## src/rtl/ex_res_driver.sv

```systemverilog
// rtl/ex_res_driver.sv - Ex/Mem2 result driver into a one-hot OR-combined slot array
// Mem2 wins, then the holding buffer head, then direct Ex; losing Ex results are queued.
module ex_res_driver #(
  parameter int INPUTNUM = 7,
  parameter int BITWIDTH = 32,
  parameter int MEM2SLOT = 5,
  parameter int BUFDEPTH = 2,
  localparam int SlotW = (INPUTNUM > 1) ? $clog2(INPUTNUM) : 1
) (
  input  logic                               clk,
  input  logic                               rst,
  input  logic                               iExVld,
  input  logic [SlotW-1:0]                   iExSlot,
  input  logic [BITWIDTH-1:0]                iExRes,
  input  logic                               iMem2Vld,
  input  logic [BITWIDTH-1:0]                iMem2Res,
  input  logic                               iFlush,
  output logic [INPUTNUM-1:0][BITWIDTH-1:0]  oExResult,
  output logic                               oResVld,
  output logic [SlotW-1:0]                   oResSlot,
  output logic                               oExStall,
  output logic                               oErr
);

  localparam int PtrW = $clog2(BUFDEPTH);
  localparam int CntW = $clog2(BUFDEPTH + 1);
  localparam logic [SlotW:0]   SlotLimit = (SlotW + 1)'(INPUTNUM);
  localparam logic [SlotW-1:0] Mem2Idx   = SlotW'(MEM2SLOT);
  localparam logic [CntW-1:0]  Depth     = CntW'(BUFDEPTH);

  logic [BITWIDTH-1:0] bufData [BUFDEPTH];
  logic [SlotW-1:0]    bufSlot [BUFDEPTH];
  logic [PtrW-1:0]     rdPtr, wrPtr;
  logic [CntW-1:0]     count;

  logic exIllegal, exLegal, selMem2, selHead, selEx, exPend, push, pop, dropFull, errSet;

  always_comb begin
    exIllegal = iExVld && ((iExSlot == Mem2Idx) || ({1'b0, iExSlot} >= SlotLimit));
    exLegal   = iExVld && !exIllegal;
    selMem2   = iMem2Vld;
    // A flush kills the buffer, so its head must not be forwarded that cycle.
    selHead   = !iMem2Vld && !iFlush && (count != '0);
    selEx     = !iMem2Vld && !iFlush && (count == '0) && exLegal;
    pop       = selHead;
    exPend    = exLegal && !iFlush && !selEx;
    push      = exPend && ((count != Depth) || pop);
    dropFull  = exPend && (count == Depth) && !pop;
    errSet    = (iExVld && !iFlush && exIllegal) || dropFull;
  end

  assign oExStall = (count >= Depth - CntW'(1));

  always_ff @(posedge clk) begin
    if (push) begin
      bufData[wrPtr] <= iExRes;
      bufSlot[wrPtr] <= iExSlot;
    end
  end

  always_ff @(posedge clk or posedge rst) begin
    if (rst) begin
      oExResult <= '0;
      oResVld   <= 1'b0;
      oResSlot  <= '0;
      oErr      <= 1'b0;
      count     <= '0;
      rdPtr     <= '0;
      wrPtr     <= '0;
    end else begin
      oExResult <= '0;
      oResVld   <= 1'b0;
      oResSlot  <= '0;
      if (selMem2) begin
        oExResult[Mem2Idx] <= iMem2Res;
        oResVld            <= 1'b1;
        oResSlot           <= Mem2Idx;
      end else if (selHead) begin
        oExResult[bufSlot[rdPtr]] <= bufData[rdPtr];
        oResVld                   <= 1'b1;
        oResSlot                  <= bufSlot[rdPtr];
      end else if (selEx) begin
        oExResult[iExSlot] <= iExRes;
        oResVld            <= 1'b1;
        oResSlot           <= iExSlot;
      end
      if (errSet) oErr <= 1'b1;
      if (iFlush) begin
        count <= '0;
        rdPtr <= '0;
        wrPtr <= '0;
      end else begin
        count <= count + CntW'(push) - CntW'(pop);
        if (push) wrPtr <= wrPtr + 1'b1;
        if (pop)  rdPtr <= rdPtr + 1'b1;
      end
    end
  end

endmodule

```

## config.mk

```make
export PLATFORM = ihp-sg13g2
export DESIGN_NAME = ex_res_driver
export DESIGN_NICKNAME = d
export VERILOG_FILES = /design/src/rtl/ex_res_driver.sv
export SDC_FILE = /design/constraint.sdc
export NUM_CORES = 1
export LEC_CHECK = 0
export ABC_CLOCK_PERIOD_IN_PS = 12400
export BUFFER_PORTS_ARGS = -buffer_cell sg13g2_buf_2
export CORE_UTILIZATION = 58
export DETAILED_ROUTE_END_ITERATION = 12
export HOLD_SLACK_MARGIN = 0.08
export PLACE_DENSITY = 0.87
export SETUP_SLACK_MARGIN = 0.2
export SLEW_MARGIN = 10
export SYNTH_ARGS = -nofsm -noshare
export SYNTH_HDL_FRONTEND = slang
export SYNTH_SLANG_ARGS = --single-unit
export TNS_END_PERCENT = 20
```

## constraint.sdc

```tcl
create_clock -name clk -period 12.4 [get_ports clk]
set_input_delay 3.1 -clock clk [delete_from_list [all_inputs] [get_ports clk]]
set_output_delay 3.1 -clock clk [all_outputs]
set_load 0.05 [all_outputs]
```

-- Word level (Yosys, flattened, before mapping)
Memories as Yosys holds them, arrays and structs flattened.
Index checks and enable logic that the tools add are counted.
- bitwise logic cells: 2
- eq/ne operators: 3
- multiplexer cells: 22
- add/subtract/negate cells: 4
- reductions and logical operators: 27
- magnitude comparators: 6
- operators with widths (kind ; count):
    AND 224 bit ; 2
    two-way mux 224 bit ; 2
    demux 32 bit (select 3 bit) ; 2
    two-way mux 160 bit ; 1
    two-way mux 32 bit ; 4
    logical AND 1 bit ; 15
    two-way mux 1 bit ; 9
    two-way mux 3 bit ; 3
    < comparator 3 x 4 -> 1 bit, second input constant ; 2
    >= comparator 3 x 1 -> 1 bit, second input constant ; 2
    nonzero test 2 bit ; 3
    logical NOT 1 bit ; 5
    == test 3 bit, second input constant ; 1
    >= comparator 3 bit, second input constant ; 1
    logical OR 1 bit ; 3
    adder 1 bit, second input constant ; 2
    adder 2 x 1 -> 2 bit ; 1
    == test 2 bit, second input constant ; 1
    >= comparator 2 x 1 -> 1 bit, second input constant ; 1
    logical NOT 2 bit ; 1
    two-way mux 2 bit ; 1
    != test 2 bit, second input constant ; 1
    subtractor 2 x 1 -> 2 bit ; 1
- memories: 2
- bits in registers: 233
- bits in writable memories: 70
- memory list (name ; words ; width ; read ports ; clocked after memory_dff ; write ports ; line ; RTL):
    bufData ; 2 ; 32 ; 1 ; 0 ; 1 ; 31 ; logic [BITWIDTH-1:0] bufData [BUFDEPTH];
    bufSlot ; 2 ; 3 ; 1 ; 0 ; 1 ; 32 ; logic [SlotW-1:0] bufSlot [BUFDEPTH];

-- Longest topological paths before layout
Gate-level depths: netlist of the first run.
- word-level depth: 12
- gate-level depth with buffers: 8
- depth with buffers taken out: 4

-- Least setup slack after synthesis of the first run
OpenSTA, ideal clock, no wires.
- path kind: input to register
- start: input port iMem2Vld
- end: register oExResult[127] in the netlist's numbering
- slack: 8333 ps
- path buffers: 2
- data required time: 12268 ps
- arrival: 3935 ps
- stages: 6
- cells stage by stage: or4_1 -> buf_4 -> nor4_2 -> buf_8 -> nand2_2 -> o21ai_1
- word-level cells in the longest chain between the ends: 7
- elaborated cells between the ends (all ways): 8
- those cells by class: mux (3); reduce/logical (5)
- RTL lines (element ; line ; RTL):
    start, declared ; 15 ; input logic iMem2Vld,
    logical NOT 1 bit ; 43, 44 ;
    logical AND 1 bit ; 43, 44 ;
    logical AND 1 bit (2 in series) ; 44 ; selEx = !iMem2Vld && !iFlush && (count == '0) && exLegal;
    two-way mux 224 bit ; 82 ; end else if (selEx) begin
    two-way mux 224 bit ; 78 ; end else if (selHead) begin
    two-way mux 160 bit * ; 74 ; if (selMem2) begin
    end signal, assigned by index ; 75 ; oExResult[Mem2Idx] <= iMem2Res;
    end signal, assigned by index ; 79 ; oExResult[bufSlot[rdPtr]] <= bufData[rdPtr];
    end signal, assigned by index ; 83 ; oExResult[iExSlot] <= iExRes;
    end, declared ; 18 ; output logic [INPUTNUM-1:0][BITWIDTH-1:0] oExResult,
Every way passes the cells marked *; elsewhere a longest branch is shown, timed or not.
A chain may end at the register's enable or synchronous reset.

-- Worst setup path in the final report of the first run
- start: input port iMem2Vld
- end: register oExResult[96] in the netlist's numbering
Same word-level chain as after synthesis.

==> results.sh, run 1 <==
export IMPL_routedWlPerCell_um=35.57
export IMPL_critPathBufInv=3
export IMPL_top_level_ports=302
export IMPL_gp_congestion=0.5487
export IMPL_area_growth_syn_to_layout_pct=19.29
export IMPL_tns_ns=0
export IMPL_cts_sinks=303
export IMPL_max_freq_mhz=215.5
export IMPL_clk_latency_ns=0.31
export IMPL_clk_path_buf_depth=3
export IMPL_required_ns=12.57
export IMPL_hold_class="flip-flop to flip-flop"
export IMPL_powerDensity_nw_per_um2=89.13
export IMPL_die_w_um=235.2
export IMPL_drtIter0Drc=647
export IMPL_hold_path_end="oErr"
export IMPL_vdd_drop_max_uv=3492
export IMPL_grt_pass1_vias=9343
export IMPL_r2r_end="oExResult[184]"
export IMPL_synth_top_cell_by_area="dfrbpq_1"
export IMPL_min_from="oErr"
export IMPL_timing_final_max_slew_violations=0
export IMPL_vias=9472
export IMPL_postSynthAreaPerCell_um2=21.89
export IMPL_crit_path_max_fanout=8
export IMPL_fillers=1608
export IMPL_path_cells="buf_2, or4_1, nor4_2, buf_1, buf_1, nand2_1, o21ai_1"
export IMPL_grt_pass1_wl_mm=77.65
export IMPL_core_um2=39250
export IMPL_slew_limit_headroom_pct=81.06
export IMPL_ant_nets=0
export IMPL_row_count=52
export IMPL_drv_cap=0
export IMPL_synthTopCellsByArea="dfrbpq_1 (64%), o21ai_1 (8.9%), mux2_1 (8.2%)"
export IMPL_start_util_pct=59.23
export IMPL_drv_fanout=0
export IMPL_ff_latch_area_um2=14840
export IMPL_finalHoldViolations=0
export IMPL_cts_root_buf="buf_8"
export IMPL_cts_made_buffers=47
export IMPL_diodes=0
export IMPL_ys_types=25
export IMPL_timing_rr_start="rdPtr"
export IMPL_worst_path_most_repeated_cell="buf_1"
export IMPL_die_area_um2=55320
export IMPL_yosysSeqAreaShare_pct=63.85
export IMPL_cp_end_kind="flip-flop"
export IMPL_tightest_slew_ns=0.4749
export IMPL_postCtsSetupRepairBufs=0
export IMPL_rsz0062_at_grt="false"
export IMPL_htreeDepth=3
export IMPL_status="complete, no violations"
export IMPL_r2r_cells=8
export IMPL_wl_mm=52.99
export IMPL_multiInputGateArea_um2=6751
export IMPL_crit_path_top_delay_cell="nor4_2"
export IMPL_grtUsageTotal_pct=12.31
export IMPL_num_nets_final=1561
export IMPL_hold_depth=1
export IMPL_period_share_pct=37.42
export IMPL_synth_main_ff_cell="dfrbpq_1"
export IMPL_avgViaCountPerCell=6.357
export IMPL_grt_max_degree=9
export IMPL_worst_clock_skew_ns=0.01043
export IMPL_path_clk_slew_ns=0.03
export IMPL_crit_type="input pin to flip-flop"
export IMPL_p_leak_nw=945.2
export IMPL_cts_tree="built"
export IMPL_finalSetupViolations=0
export IMPL_grt_overflow=0
export IMPL_crit_arrival_ns=4.81
export IMPL_syn_inst=1062
export IMPL_r2r_slack_ns=9.98
export IMPL_n_tap_cell=0
export IMPL_cts_hold_buffers=0
export IMPL_finalCriticalPeriod_ns=4.640
export IMPL_ys_ff_latch=303
export IMPL_first_pass_iters=4
export IMPL_layout_drive_gt1_share_pct=29.93
export IMPL_final_core_util_pct=70.66
export IMPL_antenna_found_initial=0
export IMPL_critPathMaxStageDelay_ns=0.44
export IMPL_synth_cell_area_um2=23250
export IMPL_cts_resized=0
export IMPL_die_h_um=235.2
export IMPL_cpLargestDelayFamily="simple AND/OR/NAND/NOR gates"
export IMPL_drc_errors=0
export IMPL_hpwl_mm=39.42
export IMPL_synth_warnings=1
export IMPL_portBuffers=301
export IMPL_synth_top_area_share_pct=63.85
export IMPL_cp_start_kind="input pin"
synth_stat cells (3+ instances only):
cell	instances
a21oi_1	3
a221oi_1	3
and2_1	3
buf_1	18
buf_2	35
buf_4	12
buf_8	42
dfrbpq_1	303
inv_1	6
mux2_1	105
nand2_1	173
nand2_2	90
nand2b_1	11
nand3b_1	3
nor2_1	8
nor3_2	3
nor4_2	3
o21ai_1	229
or2_1	3
worst max-delay path by stage:
stage / startpoint / endpoint / slack (ns) / cells past startpoint
4_1_cts: iMem2Vld / oExResult[96] / 7.82 / 7
6_report: iMem2Vld / oExResult[96] / 7.76 / 7
3_3_place_gp: iMem2Vld / oExResult[96] / 7.57 / 7
3_5_place_dp: iExSlot[0] / bufData[1][20] / 7.52 / 8
5_1_grt: iMem2Vld / oExResult[96] / 7.71 / 7
2_1_floorplan: rst / count[0] / 5.15 / 1
area by class of cell:
class,count,area share [%]
clock buffer,49,7.308
clock inverter,1,0.01963
inverter,6,0.1178
multi-input combinational,645,24.34
sequential,303,53.52
tie,70,1.832
timing repair buffer,416,12.86
stage by stage:
stage                     cells  setup slack (ns)  hold slack [ns]  cell area, um2  total power [mW]
after floorplan            1131             5.151           0.2873           23750             1.632
final                      1490             7.760           0.2992           27730             2.472
after CTS                  1490             7.821           0.2979           27730             2.472
after global routing       1490             7.706           0.3118           27730             2.527
after detailed placement   1440             7.521           0.2907           25700             1.679
after global placement     1440             7.567           0.2739           25700             1.669
routing by layer:
| metal | vias to the layer above | routed length, um | GRT usage (%) |
|---|---|---|---|
| Metal1 | 4562 | - | - |
| Metal2 | 4562 | 28200 | 32.40 |
| Metal3 | 348 | 22400 | 18.15 |
| Metal4 | 0 | 2391 | 0.1732 |
| Metal5 | - | 0 | 0 |
where the power goes:
group / internal [mW] / switching, mW / total [mW]
clock network: 0.520 / 0.277 / 0.798
logic: 0.0807 / 0.137 / 0.218
registers: 1.43 / 0.0265 / 1.46
total: 2.03 / 0.441 / 2.47
sequential cells by signal, summed over array words and instances, names as in the netlist:
register / cells
oResVld: 1
oResSlot: 3
wrPtr: 1
bufData: 64
oErr: 1
oExResult: 224
bufSlot: 6
rdPtr: 1
count: 2
logic make-up (layout without fill, tap and decap cells):
| group | Yosys count | after routing | share of synthesized area, % |
|---|---|---|---|
| flops | 303 | 303 | 63.85 |
| simple gates | 300 | 300 | 11.32 |
| compound gates | 238 | 238 | 9.397 |
| buf+inv | 113 | 472 | 7.079 |
| mux | 105 | 105 | 8.195 |
| xor+xnor | 2 | 2 | 0.1249 |
| other cells | 1 | 70 | 0.03122 |
cell usage in the layout, fill, tap and decap left out:
| cell type | n |
|---|---|
| a21o_1 | 2 |
| a21oi_1 | 3 |
| a221oi_1 | 3 |
| a22oi_1 | 1 |
| and2_1 | 3 |
| buf_1 | 115 |
| buf_16 | 40 |
| buf_2 | 301 |
| buf_8 | 9 |
| dfrbpq_1 | 303 |
| inv_1 | 7 |
| mux2_1 | 105 |
| nand2_1 | 173 |
| nand2_2 | 90 |
| nand2b_1 | 11 |
| nand3_1 | 2 |
| nand3b_1 | 3 |
| nor2_1 | 8 |
| nor3_2 | 3 |
| nor4_2 | 3 |
| o21ai_1 | 229 |
| or2_1 | 3 |
| or4_1 | 1 |
| tiehi | 70 |
| xnor2_1 | 2 |
Note: power is estimated with default switching activity, not from simulation.
==> run 2: changes to the inputs <==
--- a/config.mk
+++ b/config.mk
@@ -5,12 +5,12 @@
 export SDC_FILE = /design/constraint.sdc
 export NUM_CORES = 1
 export LEC_CHECK = 0
-export ABC_CLOCK_PERIOD_IN_PS = 12400
+export ABC_CLOCK_PERIOD_IN_PS = 4340
 export BUFFER_PORTS_ARGS = -buffer_cell sg13g2_buf_2
-export CORE_UTILIZATION = 58
+export CORE_UTILIZATION = 54
 export DETAILED_ROUTE_END_ITERATION = 12
 export HOLD_SLACK_MARGIN = 0.08
-export PLACE_DENSITY = 0.87
+export PLACE_DENSITY = 0.82
 export SETUP_SLACK_MARGIN = 0.2
 export SLEW_MARGIN = 10
 export SYNTH_ARGS = -nofsm -noshare
==> constraint.sdc (replaced) <==
create_clock -name clk -period 4.34 [get_ports clk]
set_input_delay 1.085 -clock clk [delete_from_list [all_inputs] [get_ports clk]]
set_output_delay 1.085 -clock clk [all_outputs]
set_load 0.05 [all_outputs]
==> run 2 against run 1 <==
  * First-iteration DRC count shrank 6.6%
  * Highest routed layer unchanged
  * Critical endpoint is now oExResult[92]
  * Sequential share of layout area shrank 0.091 points
  * Global-route usage shrank 0.78 points
  * Critical path type unchanged
  * Largest cell class unchanged
==> results.sh, run 2 (same netlist as run 1, synthesis figures left out) <==
export IMPL_start_util_pct=55.05
export IMPL_final_cell_mix="dfrbpq_1 (303), buf_2 (302), o21ai_1 (229)"
export IMPL_max_freq_mhz=363.5
export IMPL_cts_root_buf="buf_8"
export IMPL_cts_sinks=303
export IMPL_area_growth_syn_to_layout_pct=19.50
export IMPL_die_area_um2=58800
export IMPL_die_h_um=242.5
export IMPL_first_pass_iters=7
export IMPL_tightest_slew_ns=0.7360
export IMPL_drc_errors=0
export IMPL_routedWlPerCell_um=35.23
export IMPL_clk_path_buf_depth=3
export IMPL_cp_start_kind="input pin"
export IMPL_finalSetupViolations=0
export IMPL_status="complete, no violations"
export IMPL_largest_reg_flops=224
export IMPL_ant_nets=0
export IMPL_crit_path_max_fanout=8
export IMPL_antenna_found_initial=0
export IMPL_diodes=0
export IMPL_clk_latency_ns=0.31
export IMPL_largest_register="oExResult"
export IMPL_p_leak_nw=1117
export IMPL_min_from="oErr"
export IMPL_top_level_ports=302
export IMPL_vias=9329
export IMPL_fin_cells=1496
export IMPL_place_inst=1446
export IMPL_drtIter0Drc=604
export IMPL_hold_path_end="oErr"
export IMPL_cp_end_kind="flip-flop"
export IMPL_final_common_cell="dfrbpq_1"
export IMPL_hpwl_mm=40.25
export IMPL_n_tap_cell=0
export IMPL_cts_made_buffers=47
export IMPL_htreeDepth=3
export IMPL_crit_type="input pin to flip-flop"
export IMPL_portBuffers=301
export IMPL_required_ns=4.51
export IMPL_wl_mm=52.71
export IMPL_r2r_end="oExResult[92]"
export IMPL_powerDensity_nw_per_um2=253.9
export IMPL_reg_top3="oExResult (224), bufData (64), bufSlot (6)"
export IMPL_timing_final_max_slew_violations=0
export IMPL_finalHoldViolations=0
export IMPL_core_um2=42230
export IMPL_r2r_cells=6
export IMPL_finalCriticalPeriod_ns=2.751
export IMPL_cts_resized=0
export IMPL_grtUsageTotal_pct=11.53
export IMPL_grt_pass1_vias=9472
export IMPL_crit_arrival_ns=2.92
export IMPL_grt_pass1_wl_mm=76.97
export IMPL_period_share_pct=63.39
export IMPL_drv_fanout=0
export IMPL_hold_depth=1
export IMPL_worst_clock_skew_ns=0.008420
export IMPL_r2r_slack_ns=2.42
export IMPL_rsz0062_at_grt="false"
export IMPL_row_count=54
export IMPL_num_nets_final=1567
export IMPL_grt_overflow=0
export IMPL_gp_congestion=0.5285
export IMPL_hold_class="flip-flop to flip-flop"
export IMPL_drv_cap=0
export IMPL_die_w_um=242.5
export IMPL_layout_drive_gt1_share_pct=29.95
export IMPL_timing_rr_start="count[0]"
export IMPL_postCtsSetupRepairBufs=0
export IMPL_cts_tree="built"
export IMPL_slew_limit_headroom_pct=70.65
export IMPL_avgViaCountPerCell=6.236
export IMPL_tns_ns=0
export IMPL_vdd_drop_max_uv=3802
export IMPL_path_clk_slew_ns=0.03
export IMPL_cts_hold_buffers=0
export IMPL_grt_max_degree=9
## run 2: cell count changes in the layout (fill, tap and decap cells not counted), sizes merged
cell / before / now
buf: 465 / 471
## run 2: how the worst max path moves through the flow
stage / cells past startpoint / end / start / slack (ns)
floorplan: 1 / count[0] / rst / 1.05
global placement: 8 / oExResult[12] / iMem2Vld / 1.44
detailed placement: 8 / oExResult[92] / iMem2Vld / 1.31
CTS: 8 / oExResult[92] / iMem2Vld / 1.64
global route: 8 / oExResult[16] / iMem2Vld / 1.55
finish: 8 / oExResult[92] / iMem2Vld / 1.59
## run 2: layer usage
layer | vias up | routed length, um | GRT usage (%)
Metal1 | 4575 | - | -
Metal2 | 4507 | 27890 | 28.98
Metal3 | 247 | 23070 | 17.88
Metal4 | 0 | 1750 | 0.4389
Metal5 | - | 0 | 0
## run 2: metrics by stage
step                      cell area [um2]  total power [mW]  hold slack, ns  util (%)  worst slack [ns]
after floorplan                     23750             4.642          0.2873         -             1.050
after global placement              25750             4.778          0.2829     60.97             1.441
after detailed placement            25750             4.802          0.2970     60.97             1.315
after CTS                           27780             7.053          0.3041     65.79             1.638
after global routing                27780             7.209          0.3134     65.79             1.553
final                               27780             7.053          0.3024     65.79             1.589
## run 2: power by group
group / internal [mW] / switching, mW
Clock: 1.49 / 0.786
Sequential: 4.08 / 0.0721
Combinational: 0.231 / 0.394
## run 2: area by class of cell
cell class	count	area [um2]
sequential	303	14840
fill	1900	14450
tie	70	508.0
clock buffer	49	2027
multi-input combinational	645	6751
timing repair buffer	422	3611
clock inverter	1	5.443
inverter	6	34.47
## run 2: worst max-delay path, cell delays in order
cell     delay (ns)
buf_2          0.09
buf_1          0.15
or4_1          0.36
nor4_2         0.57
buf_1          0.31
buf_1          0.22
nand2_2        0.08
o21ai_1        0.04
==> run 3: changes to the inputs <==
--- a/config.mk
+++ b/config.mk
@@ -5,7 +5,7 @@
 export SDC_FILE = /design/constraint.sdc
 export NUM_CORES = 1
 export LEC_CHECK = 0
-export ABC_CLOCK_PERIOD_IN_PS = 4340
+export ABC_CLOCK_PERIOD_IN_PS = 2600
 export BUFFER_PORTS_ARGS = -buffer_cell sg13g2_buf_2
 export CORE_UTILIZATION = 54
 export DETAILED_ROUTE_END_ITERATION = 12
==> constraint.sdc (replaced) <==
create_clock -name clk -period 2.6 [get_ports clk]
set_input_delay 0.65 -clock clk [delete_from_list [all_inputs] [get_ports clk]]
set_output_delay 0.65 -clock clk [all_outputs]
set_load 0.05 [all_outputs]
==> run 3 against run 2 <==
  * Flip-flop and latch count stayed put
  * Setup slack got worse by 0.93 ns
  * Wire length up 0.22%
  * Critical path type unchanged
  * Design area grew 0.65%
  * Count of clock-buffer cells in the layout stayed put
  * Register-to-register slack got worse by 1.6 ns
  * Utilization rose by 0.43 points
  * Non-clock buffer count rose by 17
  * Final cell count grew 1.1%
  * Largest power group unchanged
==> results.sh, run 3 (same netlist as run 1, synthesis figures left out) <==
export IMPL_tightest_slew_ns=0.5103
export IMPL_drc_errors=0
export IMPL_clk_path_buf_depth=3
export IMPL_largest_reg_flops=224
export IMPL_antenna_found_initial=0
export IMPL_vias=9326
export IMPL_layout_drive_gt1_share_pct=30.87
export IMPL_start_util_pct=55.05
export IMPL_status="complete, no violations"
export IMPL_cts_root_buf="buf_8"
export IMPL_htreeDepth=3
export IMPL_crit_arrival_ns=2.10
export IMPL_drv_cap=0
export IMPL_first_pass_iters=4
export IMPL_final_common_cell="buf_2"
export IMPL_drv_fanout=0
export IMPL_grt_pass1_wl_mm=76.64
export IMPL_path_clk_slew_ns=0.03
export IMPL_cts_resized=0
export IMPL_ant_nets=0
export IMPL_period_share_pct=74.53
export IMPL_vdd_drop_max_uv=8375
export IMPL_grt_pass1_vias=9459
export IMPL_powerDensity_nw_per_um2=421.0
export IMPL_core_um2=42230
export IMPL_gp_congestion=0.5268
export IMPL_diodes=0
export IMPL_timing_final_max_slew_violations=0
export IMPL_die_area_um2=58800
export IMPL_fillers=1847
export IMPL_largest_register="oExResult"
export IMPL_max_freq_mhz=516.0
export IMPL_cp_end_kind="flip-flop"
export IMPL_p_leak_nw=1119
export IMPL_n_tap_cell=0
export IMPL_cts_tree="built"
export IMPL_finalSetupViolations=0
export IMPL_grtUsageTotal_pct=11.54
export IMPL_routedWlPerCell_um=34.91
export IMPL_rsz0062_at_grt="false"
export IMPL_final_cell_mix="buf_2 (319), dfrbpq_1 (303), o21ai_1 (229)"
export IMPL_num_nets_final=1584
export IMPL_row_count=54
export IMPL_avgViaCountPerCell=6.164
export IMPL_tns_ns=0
export IMPL_crit_type="input pin to flip-flop"
export IMPL_drtIter0Drc=656
export IMPL_finalCriticalPeriod_ns=1.938
export IMPL_grt_overflow=0
export IMPL_top_level_ports=302
export IMPL_cts_made_buffers=47
export IMPL_required_ns=2.76
export IMPL_grt_max_degree=9
export IMPL_clk_latency_ns=0.30
export IMPL_cp_start_kind="input pin"
export IMPL_slew_limit_headroom_pct=79.65
export IMPL_finalHoldViolations=0
export IMPL_portBuffers=301
export IMPL_area_growth_syn_to_layout_pct=20.28
export IMPL_worst_clock_skew_ns=0.008887
export IMPL_reg_top3="oExResult (224), bufData (64), bufSlot (6)"
export IMPL_wl_mm=52.82
export IMPL_cts_sinks=303
export IMPL_hold_class="flip-flop to flip-flop"
export IMPL_cts_hold_buffers=0
export IMPL_hpwl_mm=39.74
export IMPL_die_h_um=242.5
export IMPL_crit_path_max_fanout=7
export IMPL_die_w_um=242.5
export IMPL_postCtsSetupRepairBufs=0
export IMPL_finalPower_mw=11.77
[run 3: path summary, 6_finish.rpt]
| check | from | end | slack, ns | depth (start not counted) |
|---|---|---|---|---|
| worst min register to register | oErr | oErr | 0.29 | 1 |
| min in group asynchronous | rst | oExResult[196] | 0.71 | 3 |
| max in group asynchronous | rst | oExResult[166] | 1.27 | 6 |
| worst max-delay path | iFlush | oExResult[0] | 0.66 | 8 |
| worst max register to register | rdPtr | oExResult[202] | 0.84 | 6 |
| worst min-delay path | oErr | oErr | 0.29 | 1 |
[run 3: area by class of cell]
class / instances / area (um2) / area share [%]
inverter: 6 / 38.10 / 0.1363
tie: 70 / 508.0 / 1.817
clock inverter: 1 / 5.443 / 0.01947
multi-input combinational: 645 / 6751 / 24.15
timing repair buffer: 439 / 3788 / 13.55
clock buffer: 49 / 2027 / 7.248
sequential: 303 / 14840 / 53.09
[run 3: routing by layer]
metal / GRT usage (%) / routed length [um] / share of wire, %
Metal5: 0 / 3 / 0.0057
Metal4: 0.2678 / 2053 / 3.9
Metal3: 17.80 / 23150 / 44
Metal2: 29.28 / 27610 / 52
[run 3: worst max-delay path, cell delays in order]
cell	delay (ns)
buf_2	0.09
buf_1	0.12
or4_1	0.34
nor4_2	0.35
buf_2	0.23
buf_1	0.18
nand2_1	0.08
o21ai_1	0.05
[run 3: report_power, final]
part           switching, mW  internal (mW)  total, mW
logic                  0.654          0.394       1.05
registers              0.121           6.81       6.93
clock network           1.31           2.48       3.79
total                   2.08           9.69       11.8
[run 3: through the flow]
| stage | hold WS, ns | setup slack, ns | instances | utilization [%] | cell area (um2) |
|---|---|---|---|---|---|
| global route | 0.2952 | 0.5710 | 1513 | 66.22 | 27960 |
| detailed placement | 0.2790 | 0.3538 | 1463 | 61.40 | 25930 |
| CTS | 0.2854 | 0.6688 | 1513 | 66.22 | 27960 |
| finish | 0.2859 | 0.6621 | 1513 | 66.22 | 27960 |
| floorplan | 0.2873 | 0.7172 | 1131 | - | 23750 |
| global placement | 0.2742 | 0.4219 | 1463 | 61.40 | 25930 |
